<file path="src/rtl/instruction_fetch_unit.sv">
// instruction_fetch_unit
//   Read-side initiator for instruction_ram. Walks a PC, issues registered memRead/address
//   requests, captures the RAM's registered read data one cycle after it samples, and buffers
//   words in a small prefetch FIFO that feeds the decoder over a valid/ready handshake.
//   A branch redirect flushes every buffered and in-flight word.
//
//   Optional build macro: IFU_PERF_COUNTERS_EN adds saturating fetch_count / stall_count outputs.
module instruction_fetch_unit #(
    parameter int                           ADDRESS_BUS_WIDTH = 10,
    parameter int                           INSTRUCTION_WIDTH = 19,
    parameter logic [ADDRESS_BUS_WIDTH-1:0] RESET_PC          = 10'h200,
    parameter int                           FIFO_DEPTH        = 4
) (
    input  logic                         clk,
    input  logic                         reset_n,
    output logic [ADDRESS_BUS_WIDTH-1:0] address,
    output logic                         memRead,
    output logic                         memWrite,
    input  logic [INSTRUCTION_WIDTH-1:0] data,
    input  logic                         halt,
    input  logic                         redirect_valid,
    input  logic [ADDRESS_BUS_WIDTH-1:0] redirect_pc,
    output logic                         instr_valid,
    input  logic                         instr_ready,
    output logic [INSTRUCTION_WIDTH-1:0] instr_data,
`ifdef IFU_PERF_COUNTERS_EN
    output logic [31:0]                  fetch_count,
    output logic [31:0]                  stall_count,
`endif
    output logic [ADDRESS_BUS_WIDTH-1:0] instr_pc
);

    localparam int PTR_W = $clog2(FIFO_DEPTH);
    localparam int CNT_W = PTR_W + 1;

    typedef enum logic [1:0] {
        RUN   = 2'd0,  // issuing allowed
        HOLD  = 2'd1,  // halted or out of FIFO credit
        FLUSH = 2'd2   // redirect cycle: drop everything, load new pc
    } fetch_state_t;

    fetch_state_t fetch_state;

    logic [ADDRESS_BUS_WIDTH-1:0] pc;

    // Second pipeline stage: the RAM has sampled this request and data is on the bus.
    // The first stage is memRead/address themselves.
    logic                         s1_valid;
    logic                         s1_discard;
    logic [ADDRESS_BUS_WIDTH-1:0] s1_pc;

    logic [INSTRUCTION_WIDTH-1:0] fifo_data [FIFO_DEPTH];
    logic [ADDRESS_BUS_WIDTH-1:0] fifo_pc   [FIFO_DEPTH];
    logic [PTR_W-1:0]             wr_ptr;
    logic [PTR_W-1:0]             rd_ptr;
    logic [CNT_W-1:0]             fifo_count;

    logic [1:0]                   inflight;
    logic [CNT_W:0]               occupancy;
    logic                         credit_ok;
    logic                         issue;
    logic                         flush;
    logic                         push;
    logic                         pop;

    assign memWrite    = 1'b0;
    assign instr_valid = (fifo_count != '0);
    assign instr_data  = instr_valid ? fifo_data[rd_ptr] : '0;
    assign instr_pc    = instr_valid ? fifo_pc[rd_ptr]   : '0;

    // Credit check: buffered words plus words still travelling through the RAM must fit.
    assign inflight  = {1'b0, memRead} + {1'b0, s1_valid};
    assign occupancy = {1'b0, fifo_count} + {{(CNT_W-1){1'b0}}, inflight};
    assign credit_ok = occupancy < (CNT_W+1)'(FIFO_DEPTH);

    // Per-cycle fetch mode with priority redirect > halt > credit, and the strobes it implies.
    always_comb begin
        // NOTE: every output of this block gets a default first so no path can infer a latch.
        fetch_state = RUN;
        if (redirect_valid) begin
            fetch_state = FLUSH;
        end else if (halt || !credit_ok) begin
            fetch_state = HOLD;
        end
        issue = (fetch_state == RUN);
        flush = (fetch_state == FLUSH);
        // A redirect voids both the returning word and any consumer pop in the same cycle.
        push  = s1_valid && !s1_discard && !flush;
        pop   = instr_valid && instr_ready && !flush;
    end

    // Issue stage and pc walk; the second stage follows the first one edge later.
    always_ff @(posedge clk or negedge reset_n) begin
        if (!reset_n) begin
            // NOTE: sequential state uses non-blocking assignments so every register samples
            // pre-edge values regardless of statement order.
            pc         <= RESET_PC;
            address    <= RESET_PC;
            memRead    <= 1'b0;
            s1_valid   <= 1'b0;
            s1_discard <= 1'b0;
            s1_pc      <= '0;
        end else begin
            s1_valid <= memRead;
            s1_pc    <= address;
            // The request in stage one during a redirect is already committed to the RAM;
            // tag it so its data is dropped. The one in stage two is blocked by flush itself.
            s1_discard <= flush;
            if (issue) begin
                memRead <= 1'b1;
                address <= pc;
                pc      <= pc + ADDRESS_BUS_WIDTH'(4);
            end else begin
                memRead <= 1'b0;
            end
            if (flush) begin
                pc <= redirect_pc & ~ADDRESS_BUS_WIDTH'(3);
            end
        end
    end

    // FIFO pointers and occupancy; a redirect empties it.
    always_ff @(posedge clk or negedge reset_n) begin
        if (!reset_n) begin
            wr_ptr     <= '0;
            rd_ptr     <= '0;
            fifo_count <= '0;
        end else if (flush) begin
            wr_ptr     <= '0;
            rd_ptr     <= '0;
            fifo_count <= '0;
        end else begin
            if (push) wr_ptr <= wr_ptr + PTR_W'(1);
            if (pop)  rd_ptr <= rd_ptr + PTR_W'(1);
            case ({push, pop})
                2'b10:   fifo_count <= fifo_count + CNT_W'(1);
                2'b01:   fifo_count <= fifo_count - CNT_W'(1);
                default: fifo_count <= fifo_count;
            endcase
        end
    end

    // FIFO storage write port.
    always_ff @(posedge clk) begin
        // NOTE: storage is not reset; fifo_count gates every read, so stale entries are never seen.
        if (push) begin
            fifo_data[wr_ptr] <= data;
            fifo_pc[wr_ptr]   <= s1_pc;
        end
    end

`ifdef IFU_PERF_COUNTERS_EN
    // Saturating counters: accepted pops, and cycles the consumer starved while not halted.
    always_ff @(posedge clk or negedge reset_n) begin
        if (!reset_n) begin
            fetch_count <= '0;
            stall_count <= '0;
        end else begin
            if (pop && (fetch_count != '1)) begin
                fetch_count <= fetch_count + 32'd1;
            end
            if (instr_ready && !instr_valid && !halt && (stall_count != '1)) begin
                stall_count <= stall_count + 32'd1;
            end
        end
    end
`endif

endmodule

</file>
<file path="config.mk">
export PLATFORM = ihp-sg13g2
export DESIGN_NAME = instruction_fetch_unit
export DESIGN_NICKNAME = d
export VERILOG_FILES = /design/src/rtl/instruction_fetch_unit.sv
export SDC_FILE = /design/constraint.sdc
export NUM_CORES = 1
export LEC_CHECK = 0
export ABC_CLOCK_PERIOD_IN_PS = 3100
export BUFFER_PORTS_ARGS = -buffer_cell sg13g2_buf_2
export CAP_MARGIN = 40
export CORE_MARGIN = 24
export CORE_UTILIZATION = 35
export DETAILED_ROUTE_END_ITERATION = 6
export GPL_ROUTABILITY_DRIVEN = 0
export PLACE_DENSITY = 0.56
export SLEW_MARGIN = 10
export SYNTH_ARGS = -nofsm -noshare
export SYNTH_HDL_FRONTEND = slang
export SYNTH_SLANG_ARGS = --single-unit
</file>
<file path="constraint.sdc">
create_clock -name clk -period 3.1 [get_ports clk]
set_input_delay 0.465 -clock clk [delete_from_list [all_inputs] [get_ports clk]]
set_output_delay 0.465 -clock clk [all_outputs]
set_load 0.02 [all_outputs]
</file>
Word level (Yosys, flattened, before mapping)
Memories as Yosys holds them, arrays and structs flattened.
Cells that the tools add are included.
{ "word_totals": {"regBits": 40, "ram_bits": 116, "out_inout_bits": 42, "elab_cells": 51, "n_memories": 2} }
{ "op_classes": {"addsub": 7, "magnitude_cmp": 1, "n_eq_ne": 3, "n_mux": 15, "reduce_logical": 14} }
{ "mem_list": {"columns": ["name", "words", "word_bits", "read_ports", "rd_clocked_by_memory_dff", "write_ports", "line", "rtl"], "rows": [
  ["fifo_data", 4, 19, 1, 0, 1, "52", "logic [INSTRUCTION_WIDTH-1:0] fifo_data [FIFO_DEPTH];"],
  ["fifo_pc", 4, 10, 1, 0, 1, "53", "logic [ADDRESS_BUS_WIDTH-1:0] fifo_pc [FIFO_DEPTH];"]
]} }
{ "ops": {"columns": ["cell", "count"], "rows": [
  ["$mux W10", 3],
  ["$mux W19", 1],
  ["$add A10 B3 Y10 const B", 1],
  ["$mux W2", 5],
  ["$pmux W3 S2", 1],
  ["$reduce_bool A2 Y1", 3],
  ["$reduce_bool A3 Y1", 2],
  ["$add A2 B1 Y2 const B", 2],
  ["$add A3 B2 Y4", 1],
  ["$eq A2 B2 Y1 const B", 2],
  ["$logic_and A1 B1 Y1", 4],
  ["$lt A4 B3 Y1 const B", 1],
  ["$mux W1", 4],
  ["$add A3 B1 Y3 const B", 1],
  ["$logic_not A1 Y1", 3],
  ["$mux W3", 1],
  ["$sub A3 B1 Y3 const B", 1],
  ["$add A1 B1 Y2", 1],
  ["$eq A2 B1 Y1 const B", 1],
  ["$logic_not A2 Y1", 1],
  ["$logic_or A1 B1 Y1", 1]
]} }

Longest topological paths before layout
Gate-level depths: netlist of the first run.
{ "logic_depth": {"ltp_word": 13, "depth_mapped": 7, "depth_no_buf": 4} }

Least setup slack after synthesis of the first run
No wires, ideal clock.
{ "synth_timing": {"path_type": "register to output", "from": "register rd_ptr[0]", "to": "output port instr_data[17]", "arrival_ps": 850, "t_required_ps": 2635, "setup_slack_ps": 1785, "stages_incl_launch_ff": 6, "path_buffers": 3, "cell_sequence": "dfrbpq_1 -> buf_1 -> buf_4 -> buf_8 -> mux4_1 -> and2_1"} }
{ "synth_via": {"elab_chain_len": 2} }
{ "synth_rtl": {"columns": ["element", "line", "rtl"], "rows": [
  ["start, declared", "55", "logic [PTR_W-1:0] rd_ptr;"],
  ["start signal, assigned", "134", "if (pop) rd_ptr <= rd_ptr + PTR_W'(1);"],
  ["$mem_v2 Z4 W19", null, null],
  ["$mux W19", "68", "assign instr_data = instr_valid ? fifo_data[rd_ptr] : '0;"],
  ["end, declared", "25", "output logic [INSTRUCTION_WIDTH-1:0] instr_data,"]
]} }
No other way between the ends.

Final worst setup path of the first run
{ "layout_timing": {"from": "register rd_ptr[0]", "to": "output port instr_data[16]"} }
Same word-level chain as after synthesis.

==> results.sh, run 1 <==
export IMPL_status="complete, but fails checks"
export IMPL_violations="max-fanout violations"
export IMPL_htreeDepth=5
export IMPL_yosysWarnings=1
export IMPL_leakage_uw=1.27
export IMPL_ctsHoldBuffers=0
export IMPL_synth_largest_area_cell="dfrbpq_1"
export IMPL_layout_setup_ws_ns=0.974
export IMPL_min_path_type="reg -> reg"
export IMPL_antennaDiodeCount=0
export IMPL_grt_max_degree=17
export IMPL_path_clk_slew_ns=0.02
export IMPL_syn_mean_instance_area_sq_um=26.5
export IMPL_hold_depth=0
export IMPL_placementRows=48
export IMPL_hold_slack_ns=0.219
export IMPL_crit_path_start_kind="flip-flop"
export IMPL_cap_viol_max_count=0
export IMPL_fin_area_sq_um=14600
export IMPL_worstMarginPinSlew_ns=0.529
export IMPL_dr_first_iter_drc_count=149
export IMPL_hpwl_microns=14700
export IMPL_ys_flop_type="dfrbpq_1"
export IMPL_ys_seq_elements=142
export IMPL_first_pass_iters=5
export IMPL_timing_rr_start="s1_discard"
export IMPL_place_area_sq_um=13000
export IMPL_nNetsFinal=710
export IMPL_core_area_sq_um=33400
export IMPL_crit_arrival_ns=1.66
export IMPL_finalSetupTns_ns=0
export IMPL_vias_per_cell=5.73
export IMPL_required_ns=2.63
export IMPL_tapCellCount=0
export IMPL_crit_fanout=8
export IMPL_clock_sinks=142
export IMPL_routedWlPerCell_microns=29.7
export IMPL_numPortBuffers=68
export IMPL_rsz0062_at_grt="false"
export IMPL_min_period_over_period_pct=68.6
export IMPL_ys_seq_area_share_pct=58.6
export IMPL_remaining_drc_errors=0
export IMPL_wl_metal3_microns=9530
export IMPL_vdd_drop_max_mv=5.63
export IMPL_max_slew_margin_pct=78.9
export IMPL_setup_viol=0
export IMPL_grt_antenna_before_repair=0
export IMPL_dr_wl_metal4_microns=225
export IMPL_first_global_vias=4390
export IMPL_r2r_end="fifo_pc[1][3]"
export IMPL_postCtsSetupBuffers=0
export IMPL_routed_wl_microns=20500
export IMPL_drv_fanout=1
export IMPL_hold_violations=0
export IMPL_drtAntennaViolNets=0
export IMPL_overflow=0
export IMPL_clock_path_buffers=3
export IMPL_fillers=1933
export IMPL_synthCells=448
export IMPL_crit_slowest_cell="buf_1"
export IMPL_cts_tree="done"
export IMPL_grt_usage_pct=5.20
export IMPL_powerDensity_nw_per_um2=382
export IMPL_initial_core_util_pct=35.6
export IMPL_hold_start="address[3]"
export IMPL_vias=3945
export IMPL_yosysTopAreaCellShare_pct=58.6
export IMPL_drv_slew=0
export IMPL_min_period_ns=2.13
export IMPL_path_class="reg -> out"
export IMPL_cts_inserted_buffers=49
export IMPL_cp_end_kind="output port"
export IMPL_grt_pass1_wl_microns=31700
export IMPL_fmax_mhz=470
export IMPL_insertion_delay_ns=0.37
export IMPL_r2r_slack_ns=1.58
export IMPL_skew_ns=0.00511
export IMPL_dieWidth_microns=232
export IMPL_area_delta_synth_final_pct=23.0
export IMPL_power_uw=5580
export IMPL_layout_drive_gt1_share_pct=18.0
export IMPL_synth_cell_area_sq_um=11900
export IMPL_crit_chain="buf_1, mux4_1, and2_1, buf_2"
export IMPL_post_synth_num_cell_types=32
export IMPL_die_area_sq_um=53900
export IMPL_cts_resized_gates=0
export IMPL_cts_root_buf="buf_8"
export IMPL_die_y_microns=232
export IMPL_hold_end="s1_pc[3]"
export IMPL_max_stage_delay_ns=0.41
export IMPL_synthTopCellsByArea="dfrbpq_1, mux2_1, mux4_1"
export IMPL_io_pins=76
export IMPL_pre_cts_ws_ns=1.29
export IMPL_wl_metal2_microns=10700
export IMPL_reg2reg_depth=4
==> worst max-delay path, delay by kind of cell (launching register included) <==
kind | cells | cell delay, ns
buffers and inverters | 2 | 0.51
AND/OR/NAND/NOR | 1 | 0.10
flip-flops | 1 | 0.33
multiplexers | 1 | 0.36
==> power breakdown <==
part / switching (uW) / internal, uW / total [uW]
Sequential: 100 / 2790 / 2890
Clock: 667 / 1540 / 2210
Combinational: 192 / 284 / 476
==> state kept, by name, indices dropped and copies added, names as in the netlist <==
signal      cells
fifo_data      76
fifo_pc        32
address         8
pc              8
s1_pc           8
fifo_count      3
rd_ptr          2
wr_ptr          2
memRead         1
s1_discard      1
s1_valid        1
==> per-layer routing <==
metal | vias up | GRT usage, % | part of all wire [%]
Metal2 | 1804 | 12.4 | 52
Metal3 | 43 | 8.72 | 47
Metal4 | 0 | 0.0402 | 1.1
Metal5 | - | 0 | 0
Metal1 | 2098 | - | -
==> cell usage after synthesis, types with 6 or more instances <==
| cell | number |
|---|---|
| dfrbpq_1 | 142 |
| buf_8 | 10 |
| nand3_1 | 13 |
| mux4_1 | 27 |
| nand2_1 | 9 |
| nor2b_1 | 9 |
| or4_1 | 6 |
| nor2_1 | 9 |
| o21ai_1 | 7 |
| inv_1 | 6 |
| buf_1 | 13 |
| and2_1 | 30 |
| buf_4 | 12 |
| mux2_1 | 116 |
==> worst max path at each step <==
stage | cells after the start | endpoint | slack (ns) | from
finish | 4 | instr_data[16] | 0.97 | rd_ptr[0]
global route | 6 | instr_data[13] | 0.78 | fifo_count[0]
CTS | 6 | instr_data[13] | 0.91 | fifo_count[0]
detailed placement | 4 | fifo_pc[1][3] | 1.29 | redirect_valid
global placement | 4 | fifo_pc[1][4] | 1.28 | redirect_valid
floorplan | 5 | instr_data[17] | 1.79 | rd_ptr[0]
==> layout by cell type (no fill, tap or decap), types with 5 or more instances in the layout <==
cell type / instances
nand3_1: 13
mux2_1: 116
dfrbpq_1: 142
nor2_1: 9
nand2_1: 9
buf_2: 69
o21ai_1: 7
and2_1: 30
tielo: 5
tiehi: 108
mux4_1: 27
buf_16: 16
nor2b_1: 9
inv_1: 20
xnor2_1: 5
or4_1: 6
buf_1: 36
nand2b_1: 5
buf_8: 33
==> stage by stage <==
stage               std cells  util (%)
global placement          625      39.0
floorplan                 559         -
CTS                       688      43.8
finish                    688      43.8
global route              688      43.8
detailed placement        625      39.0
==> cell families (layout without fill, tap and decap cells) <==
family / Yosys count / in the layout / synth area share (%)
muxes: 143 / 143 / 26.4
buffers and inverters: 45 / 174 / 4.83
xor gates and xnor gates: 7 / 7 / 0.856
DFF: 142 / 142 / 58.6
other: 2 / 113 / 0.122
and+or+nand+nor: 93 / 93 / 7.66
AOI/OAI and AO/OA: 16 / 16 / 1.50
==> cell type report <==
class                      instances  area [sq um]  share of cell area (%)
sequential                       142          6960                    47.7
multi-input combinational        259          4320                    29.6
clock buffer                      49          1500                    10.3
timing repair buffer             105           887                    6.08
tie                              113           820                    5.62
clock inverter                    14          76.2                   0.522
inverter                           6          32.7                   0.224
(Power assumes the default switching activity.)
==> run 2, diff against run 1 <==
--- a/config.mk
+++ b/config.mk
@@ -5,14 +5,14 @@
 export SDC_FILE = /design/constraint.sdc
 export NUM_CORES = 1
 export LEC_CHECK = 0
-export ABC_CLOCK_PERIOD_IN_PS = 3100
+export ABC_CLOCK_PERIOD_IN_PS = 1900
 export BUFFER_PORTS_ARGS = -buffer_cell sg13g2_buf_2
 export CAP_MARGIN = 40
 export CORE_MARGIN = 24
 export CORE_UTILIZATION = 35
 export DETAILED_ROUTE_END_ITERATION = 6
 export GPL_ROUTABILITY_DRIVEN = 0
-export PLACE_DENSITY = 0.56
+export PLACE_DENSITY = 0.58
 export SLEW_MARGIN = 10
 export SYNTH_ARGS = -nofsm -noshare
 export SYNTH_HDL_FRONTEND = slang
==> constraint.sdc (replaced) <==
create_clock -name clk -period 1.9 [get_ports clk]
set_input_delay 0.285 -clock clk [delete_from_list [all_inputs] [get_ports clk]]
set_output_delay 0.285 -clock clk [all_outputs]
set_load 0.02 [all_outputs]
==> run 2 against run 1 <==
Compared with the run above:
- the run still ends with max-fanout violations unresolved
- core utilization rose by 0.22 points
- clock power rose by 62%
- routed wire length fell by 0.39%
- flip-flop and latch count did not move
- critical path depth did not move
- global-route usage barely moved
- highest routed layer is now Metal5
==> results.sh, run 2 (same netlist as run 1, synthesis figures left out) <==
export IMPL_status="complete, but fails checks"
export IMPL_violations="max-fanout violations"
export IMPL_p_comb_share_pct=8.6
export IMPL_regMostFlops="fifo_data"
export IMPL_postCtsSetupBuffers=0
export IMPL_timing_rr_start="fifo_count[1]"
export IMPL_final_cell_mix="dfrbpq_1, mux2_1, tiehi"
export IMPL_drtAntennaViolNets=0
export IMPL_cts_root_buf="buf_8"
export IMPL_regArea_sq_um=6960
export IMPL_antennaDiodeCount=0
export IMPL_finalSetupTns_ns=0
export IMPL_reg2reg_depth=7
export IMPL_hold_start="redirect_pc[2]"
export IMPL_switching_share_pct=16.9
export IMPL_grt_max_degree=17
export IMPL_routed_top_layer="Metal5"
export IMPL_drv_slew=0
export IMPL_required_ns=1.62
export IMPL_io_pins=76
export IMPL_drv_fanout=1
export IMPL_tapCellCount=0
export IMPL_fmax_mhz=594
export IMPL_wl_metal2_microns=11100
export IMPL_final_cells=696
export IMPL_leakage_uw=1.26
export IMPL_initial_core_util_pct=35.6
export IMPL_switching_power_uw=1540
export IMPL_area_delta_synth_final_pct=23.7
export IMPL_r2r_end="address[2]"
export IMPL_hpwl_microns=14900
export IMPL_multi_input_comb_area_sq_um=4320
export IMPL_path_class="reg -> out"
export IMPL_layout_drive_gt1_share_pct=18.7
export IMPL_first_pass_iters=4
export IMPL_clockPowerShare_pct=39.4
export IMPL_cp_end_kind="output port"
export IMPL_cts_inserted_buffers=49
export IMPL_reg_top3="fifo_data (76), fifo_pc (32)"
export IMPL_seq_power_share_pct=52.0
export IMPL_numPortBuffers=68
export IMPL_routed_wl_microns=20400
export IMPL_grt_pass1_wl_microns=31500
export IMPL_dr_wl_metal4_microns=177
export IMPL_first_global_vias=4386
export IMPL_min_period_ns=1.68
export IMPL_dr_first_iter_drc_count=159
export IMPL_vias=3895
export IMPL_die_area_sq_um=53900
export IMPL_dpl_cell_count=633
export IMPL_internal_power_uw=7540
export IMPL_path_clk_slew_ns=0.03
export IMPL_wl_metal3_microns=9110
export IMPL_hold_violations=0
export IMPL_clock_sinks=142
export IMPL_clock_path_buffers=3
export IMPL_final_common_cell="dfrbpq_1"
export IMPL_grt_usage_pct=5.16
export IMPL_cap_viol_max_count=0
export IMPL_r2r_slack_ns=0.58
export IMPL_vias_per_cell=5.60
export IMPL_hold_depth=3
export IMPL_skew_ns=0.0225
export IMPL_crit_fanout=8
export IMPL_min_period_over_period_pct=88.5
export IMPL_setup_viol=0
export IMPL_crit_path_start_kind="flip-flop"
export IMPL_placementRows=48
export IMPL_worstMarginPinSlew_ns=0.291
export IMPL_powerDensity_nw_per_um2=619
export IMPL_cts_tree="done"
export IMPL_dieWidth_microns=232
export IMPL_grt_antenna_before_repair=0
export IMPL_max_slew_margin_pct=88.4
export IMPL_core_area_sq_um=33400
export IMPL_crit_arrival_ns=1.40
export IMPL_overflow=0
export IMPL_fillers=1963
export IMPL_remaining_drc_errors=0
export IMPL_insertion_delay_ns=0.38
export IMPL_largest_reg_flops=76
export IMPL_min_path_type="in -> reg"
export IMPL_vdd_drop_max_mv=6.82
export IMPL_hold_end="pc[2]"
export IMPL_nNetsFinal=718
export IMPL_htreeDepth=5
export IMPL_routedWlPerCell_microns=29.3
export IMPL_die_y_microns=232
export IMPL_rsz0062_at_grt="false"
-- run 2: cell count changes in the layout (fill, tap and decap cells not counted), sizes merged --
cell / delta
buf: +8
-- run 2: what timing repair did --
item | CTS | global route
setup endpoints to repair | 0 | 16
resized for setup | 0 | 4
hold buffers | 0 | 0
-- run 2: worst max-delay path by stage --
| stage | from | to | slack (ns) | cells after the start |
|---|---|---|---|---|
| floorplan | rd_ptr[0] | instr_data[17] | 0.77 | 5 |
| global placement | rd_ptr[0] | instr_data[14] | 0.44 | 4 |
| detailed placement | rd_ptr[0] | instr_data[16] | 0.44 | 4 |
| CTS | rd_ptr[0] | instr_data[16] | 0.05 | 4 |
| global route | fifo_count[0] | instr_pc[9] | 0.07 | 5 |
| finish | rd_ptr[1] | instr_data[12] | 0.22 | 4 |
-- run 2: final cells by class --
type | instances | area share (%)
Timing Repair Buffer | 113 | 6.54
Clock inverter | 14 | 0.519
Clock buffer | 49 | 10.3
Sequential cell | 142 | 47.4
Multi-Input combinational cell | 259 | 29.5
Tie cell | 113 | 5.59
Inverter | 6 | 0.223
-- run 2: metal layers --
| metal | GRT usage (%) | up-vias |
|---|---|---|
| Metal1 | - | 2121 |
| Metal2 | 12.6 | 1716 |
| Metal3 | 8.44 | 52 |
| Metal4 | 0 | 6 |
| Metal5 | 0 | - |
-- run 2: critical path, stage by stage, from the launching register on --
cell and delay, ns:
dfrbpq_1 0.31, buf_1 0.31, mux4_1 0.20, and2_1 0.10, buf_2 0.10
-- run 2: stage by stage --
step	worst slack, ns	power [uW]	utilization (%)	hold slack (ns)	cell area [sq um]
6_report	0.218	9080	44.0	0.0923	14700
5_1_grt	0.0709	9410	44.0	0.0289	14700
4_1_cts	0.0496	9150	44.0	0.0602	14700
3_5_place_dp	0.445	5540	39.2	0.216	13100
3_3_place_gp	0.441	5510	39.2	0.220	13100
2_1_floorplan	0.765	5300	-	0.260	12700
-- run 2: power by group through the flow --
stage | Combinational [uW] | Clock, uW | Sequential, uW
2_1_floorplan | 594 | 0 | 4700
4_1_cts | 797 | 3630 | 4720
6_report | 781 | 3580 | 4720
5_1_grt | 857 | 3800 | 4760
3_3_place_gp | 773 | 0 | 4740
3_5_place_dp | 788 | 0 | 4750
==> run 3, diff against run 2 <==
==> constraint.sdc (replaced) <==
create_clock -name clk -period 1.9 [get_ports clk]
set_input_delay 0.285 -clock clk [delete_from_list [all_inputs] [get_ports clk]]
set_output_delay 0.285 -clock clk [all_outputs]
set_load 0.01 [all_outputs]
==> run 3 against run 2 <==
Compared with the run above:
- the run still ends with max-fanout violations unresolved
- sequential share of layout area is essentially flat
- die area is the same
- core utilization is the same
- first-iteration DRC count shrank 15%
- register-to-register slack gained 0.03 ns
- critical path type unchanged
==> results.sh, run 3 (same netlist as run 1, synthesis figures left out) <==
export IMPL_regMostFlops="fifo_data"
export IMPL_die_y_microns=232
export IMPL_path_buf_inv=2
export IMPL_cp_end_kind="output port"
export IMPL_crit_slowest_cell="dfrbpq_1"
export IMPL_status="complete, but fails checks"
export IMPL_io_pins=76
export IMPL_hpwl_microns=14900
export IMPL_violations="max-fanout violations"
export IMPL_hold_depth=3
export IMPL_min_period_ns=1.76
export IMPL_max_slew_margin_pct=87.1
export IMPL_fin_util_pct=44.0
export IMPL_insertion_delay_ns=0.37
export IMPL_min_path_type="in -> reg"
export IMPL_skew_ns=0.00868
export IMPL_drv_fanout=1
export IMPL_setup_viol=0
export IMPL_max_stage_delay_ns=0.38
export IMPL_cts_root_buf="buf_8"
export IMPL_first_global_vias=4425
export IMPL_remaining_drc_errors=0
export IMPL_routedWlPerCell_microns=29.3
export IMPL_crit_chain="buf_4, mux4_1, and2_1, buf_2"
export IMPL_clock_path_buffers=3
export IMPL_first_pass_iters=4
export IMPL_reg_top3="fifo_data (76), fifo_pc (32)"
export IMPL_r2r_end="address[6]"
export IMPL_min_period_over_period_pct=92.5
export IMPL_vdd_drop_max_mv=4.51
export IMPL_layout_drive_gt1_share_pct=18.2
export IMPL_required_ns=1.62
export IMPL_drtAntennaViolNets=0
export IMPL_routed_wl_microns=20400
export IMPL_grt_max_degree=17
export IMPL_overflow=0
export IMPL_initial_core_util_pct=35.6
export IMPL_numPortBuffers=68
export IMPL_leakage_uw=1.27
export IMPL_hold_end="pc[2]"
export IMPL_finalSetupTns_ns=0
export IMPL_placementRows=48
export IMPL_largest_reg_flops=76
export IMPL_htreeDepth=5
export IMPL_path_class="reg -> out"
export IMPL_hold_start="redirect_pc[2]"
export IMPL_final_cell_mix="dfrbpq_1, mux2_1, tiehi"
export IMPL_die_area_sq_um=53900
export IMPL_rsz0062_at_grt="false"
export IMPL_antennaDiodeCount=0
export IMPL_cts_inserted_buffers=49
export IMPL_grt_antenna_before_repair=0
export IMPL_nNetsFinal=718
export IMPL_tapCellCount=0
export IMPL_core_area_sq_um=33400
export IMPL_path_clk_slew_ns=0.03
export IMPL_clock_sinks=142
export IMPL_cpLargestDelayFamily="flip-flops"
export IMPL_vias_per_cell=5.59
export IMPL_crit_arrival_ns=1.47
export IMPL_timing_rr_start="fifo_count[1]"
export IMPL_fillers=1913
export IMPL_dieWidth_microns=232
export IMPL_worstMarginPinSlew_ns=0.324
export IMPL_crit_fanout=8
export IMPL_cts_tree="done"
export IMPL_drv_slew=0
export IMPL_powerDensity_nw_per_um2=617
export IMPL_final_common_cell="dfrbpq_1"
export IMPL_grt_usage_pct=5.15
export IMPL_area_delta_synth_final_pct=23.7
export IMPL_vias=3892
export IMPL_reg2reg_depth=7
export IMPL_grt_pass1_wl_microns=31700
export IMPL_dr_first_iter_drc_count=135
export IMPL_fmax_mhz=569
export IMPL_hold_violations=0
export IMPL_crit_path_start_kind="flip-flop"
export IMPL_r2r_slack_ns=0.61
export IMPL_ctsHoldBuffers=0
export IMPL_cap_viol_max_count=0
run 3: cell type report:
cell class                      instances  area (sq um)  area share [%]
Inverter                                6          32.7           0.223
Timing Repair Buffer                  113           962            6.55
Multi-Input combinational cell        259          4320            29.5
Sequential cell                       142          6960            47.4
Clock buffer                           49          1500            10.3
Tie cell                              113           820            5.59
Clock inverter                         14          76.2           0.519
run 3: where the power goes:
part           total, uW  switching (uW)  internal [uW]
Combinational        742             277            465
Sequential          4720             159           4560
Clock               3600            1080           2510
Total               9060            1520           7540
run 3: per-stage QoR:
step           power, uW  area [sq um]  hold slack (ns)  cells  worst slack [ns]
3_5_place_dp        5500         13100            0.218    633             0.447
2_1_floorplan       5260         12700            0.227    559             0.791
3_3_place_gp        5470         13100            0.220    633             0.455
5_1_grt             9360         14700           0.0512    696            0.0172
4_1_cts             9120         14700           0.0674    696            0.0278
6_report            9060         14700           0.0889    696             0.142
run 3: how the worst max path moves through the flow:
stage / cells after the start / slack, ns / start / to
6_report: 4 / 0.14 / rd_ptr[0] / instr_pc[5]
5_1_grt: 4 / 0.02 / rd_ptr[0] / instr_pc[5]
4_1_cts: 4 / 0.03 / rd_ptr[0] / instr_data[16]
3_5_place_dp: 4 / 0.45 / rd_ptr[0] / instr_data[16]
3_3_place_gp: 4 / 0.45 / rd_ptr[0] / instr_data[16]
2_1_floorplan: 5 / 0.79 / rd_ptr[0] / instr_data[17]
run 3: routing by layer:
layer | global-route usage, % | vias up | routed length, microns
Metal3 | 8.34 | 28 | 9100
Metal2 | 12.7 | 1749 | 11200
Metal1 | - | 2115 | -
Metal5 | 0 | - | 0
Metal4 | 0 | 0 | 105
run 3: what timing repair did:
item                       CTS  global route
gates resized for setup      0             1
setup buffers                0             0
setup endpoints to repair    0             4
run 3: worst register-to-register path, stage by stage (launching register included):
cell and delay [ns]:
dfrbpq_1 0.17, buf_1 0.13, and2_1 0.11, a221oi_1 0.13, buf_1 0.18, nand2b_2 0.11
buf_1 0.17, mux2_1 0.16
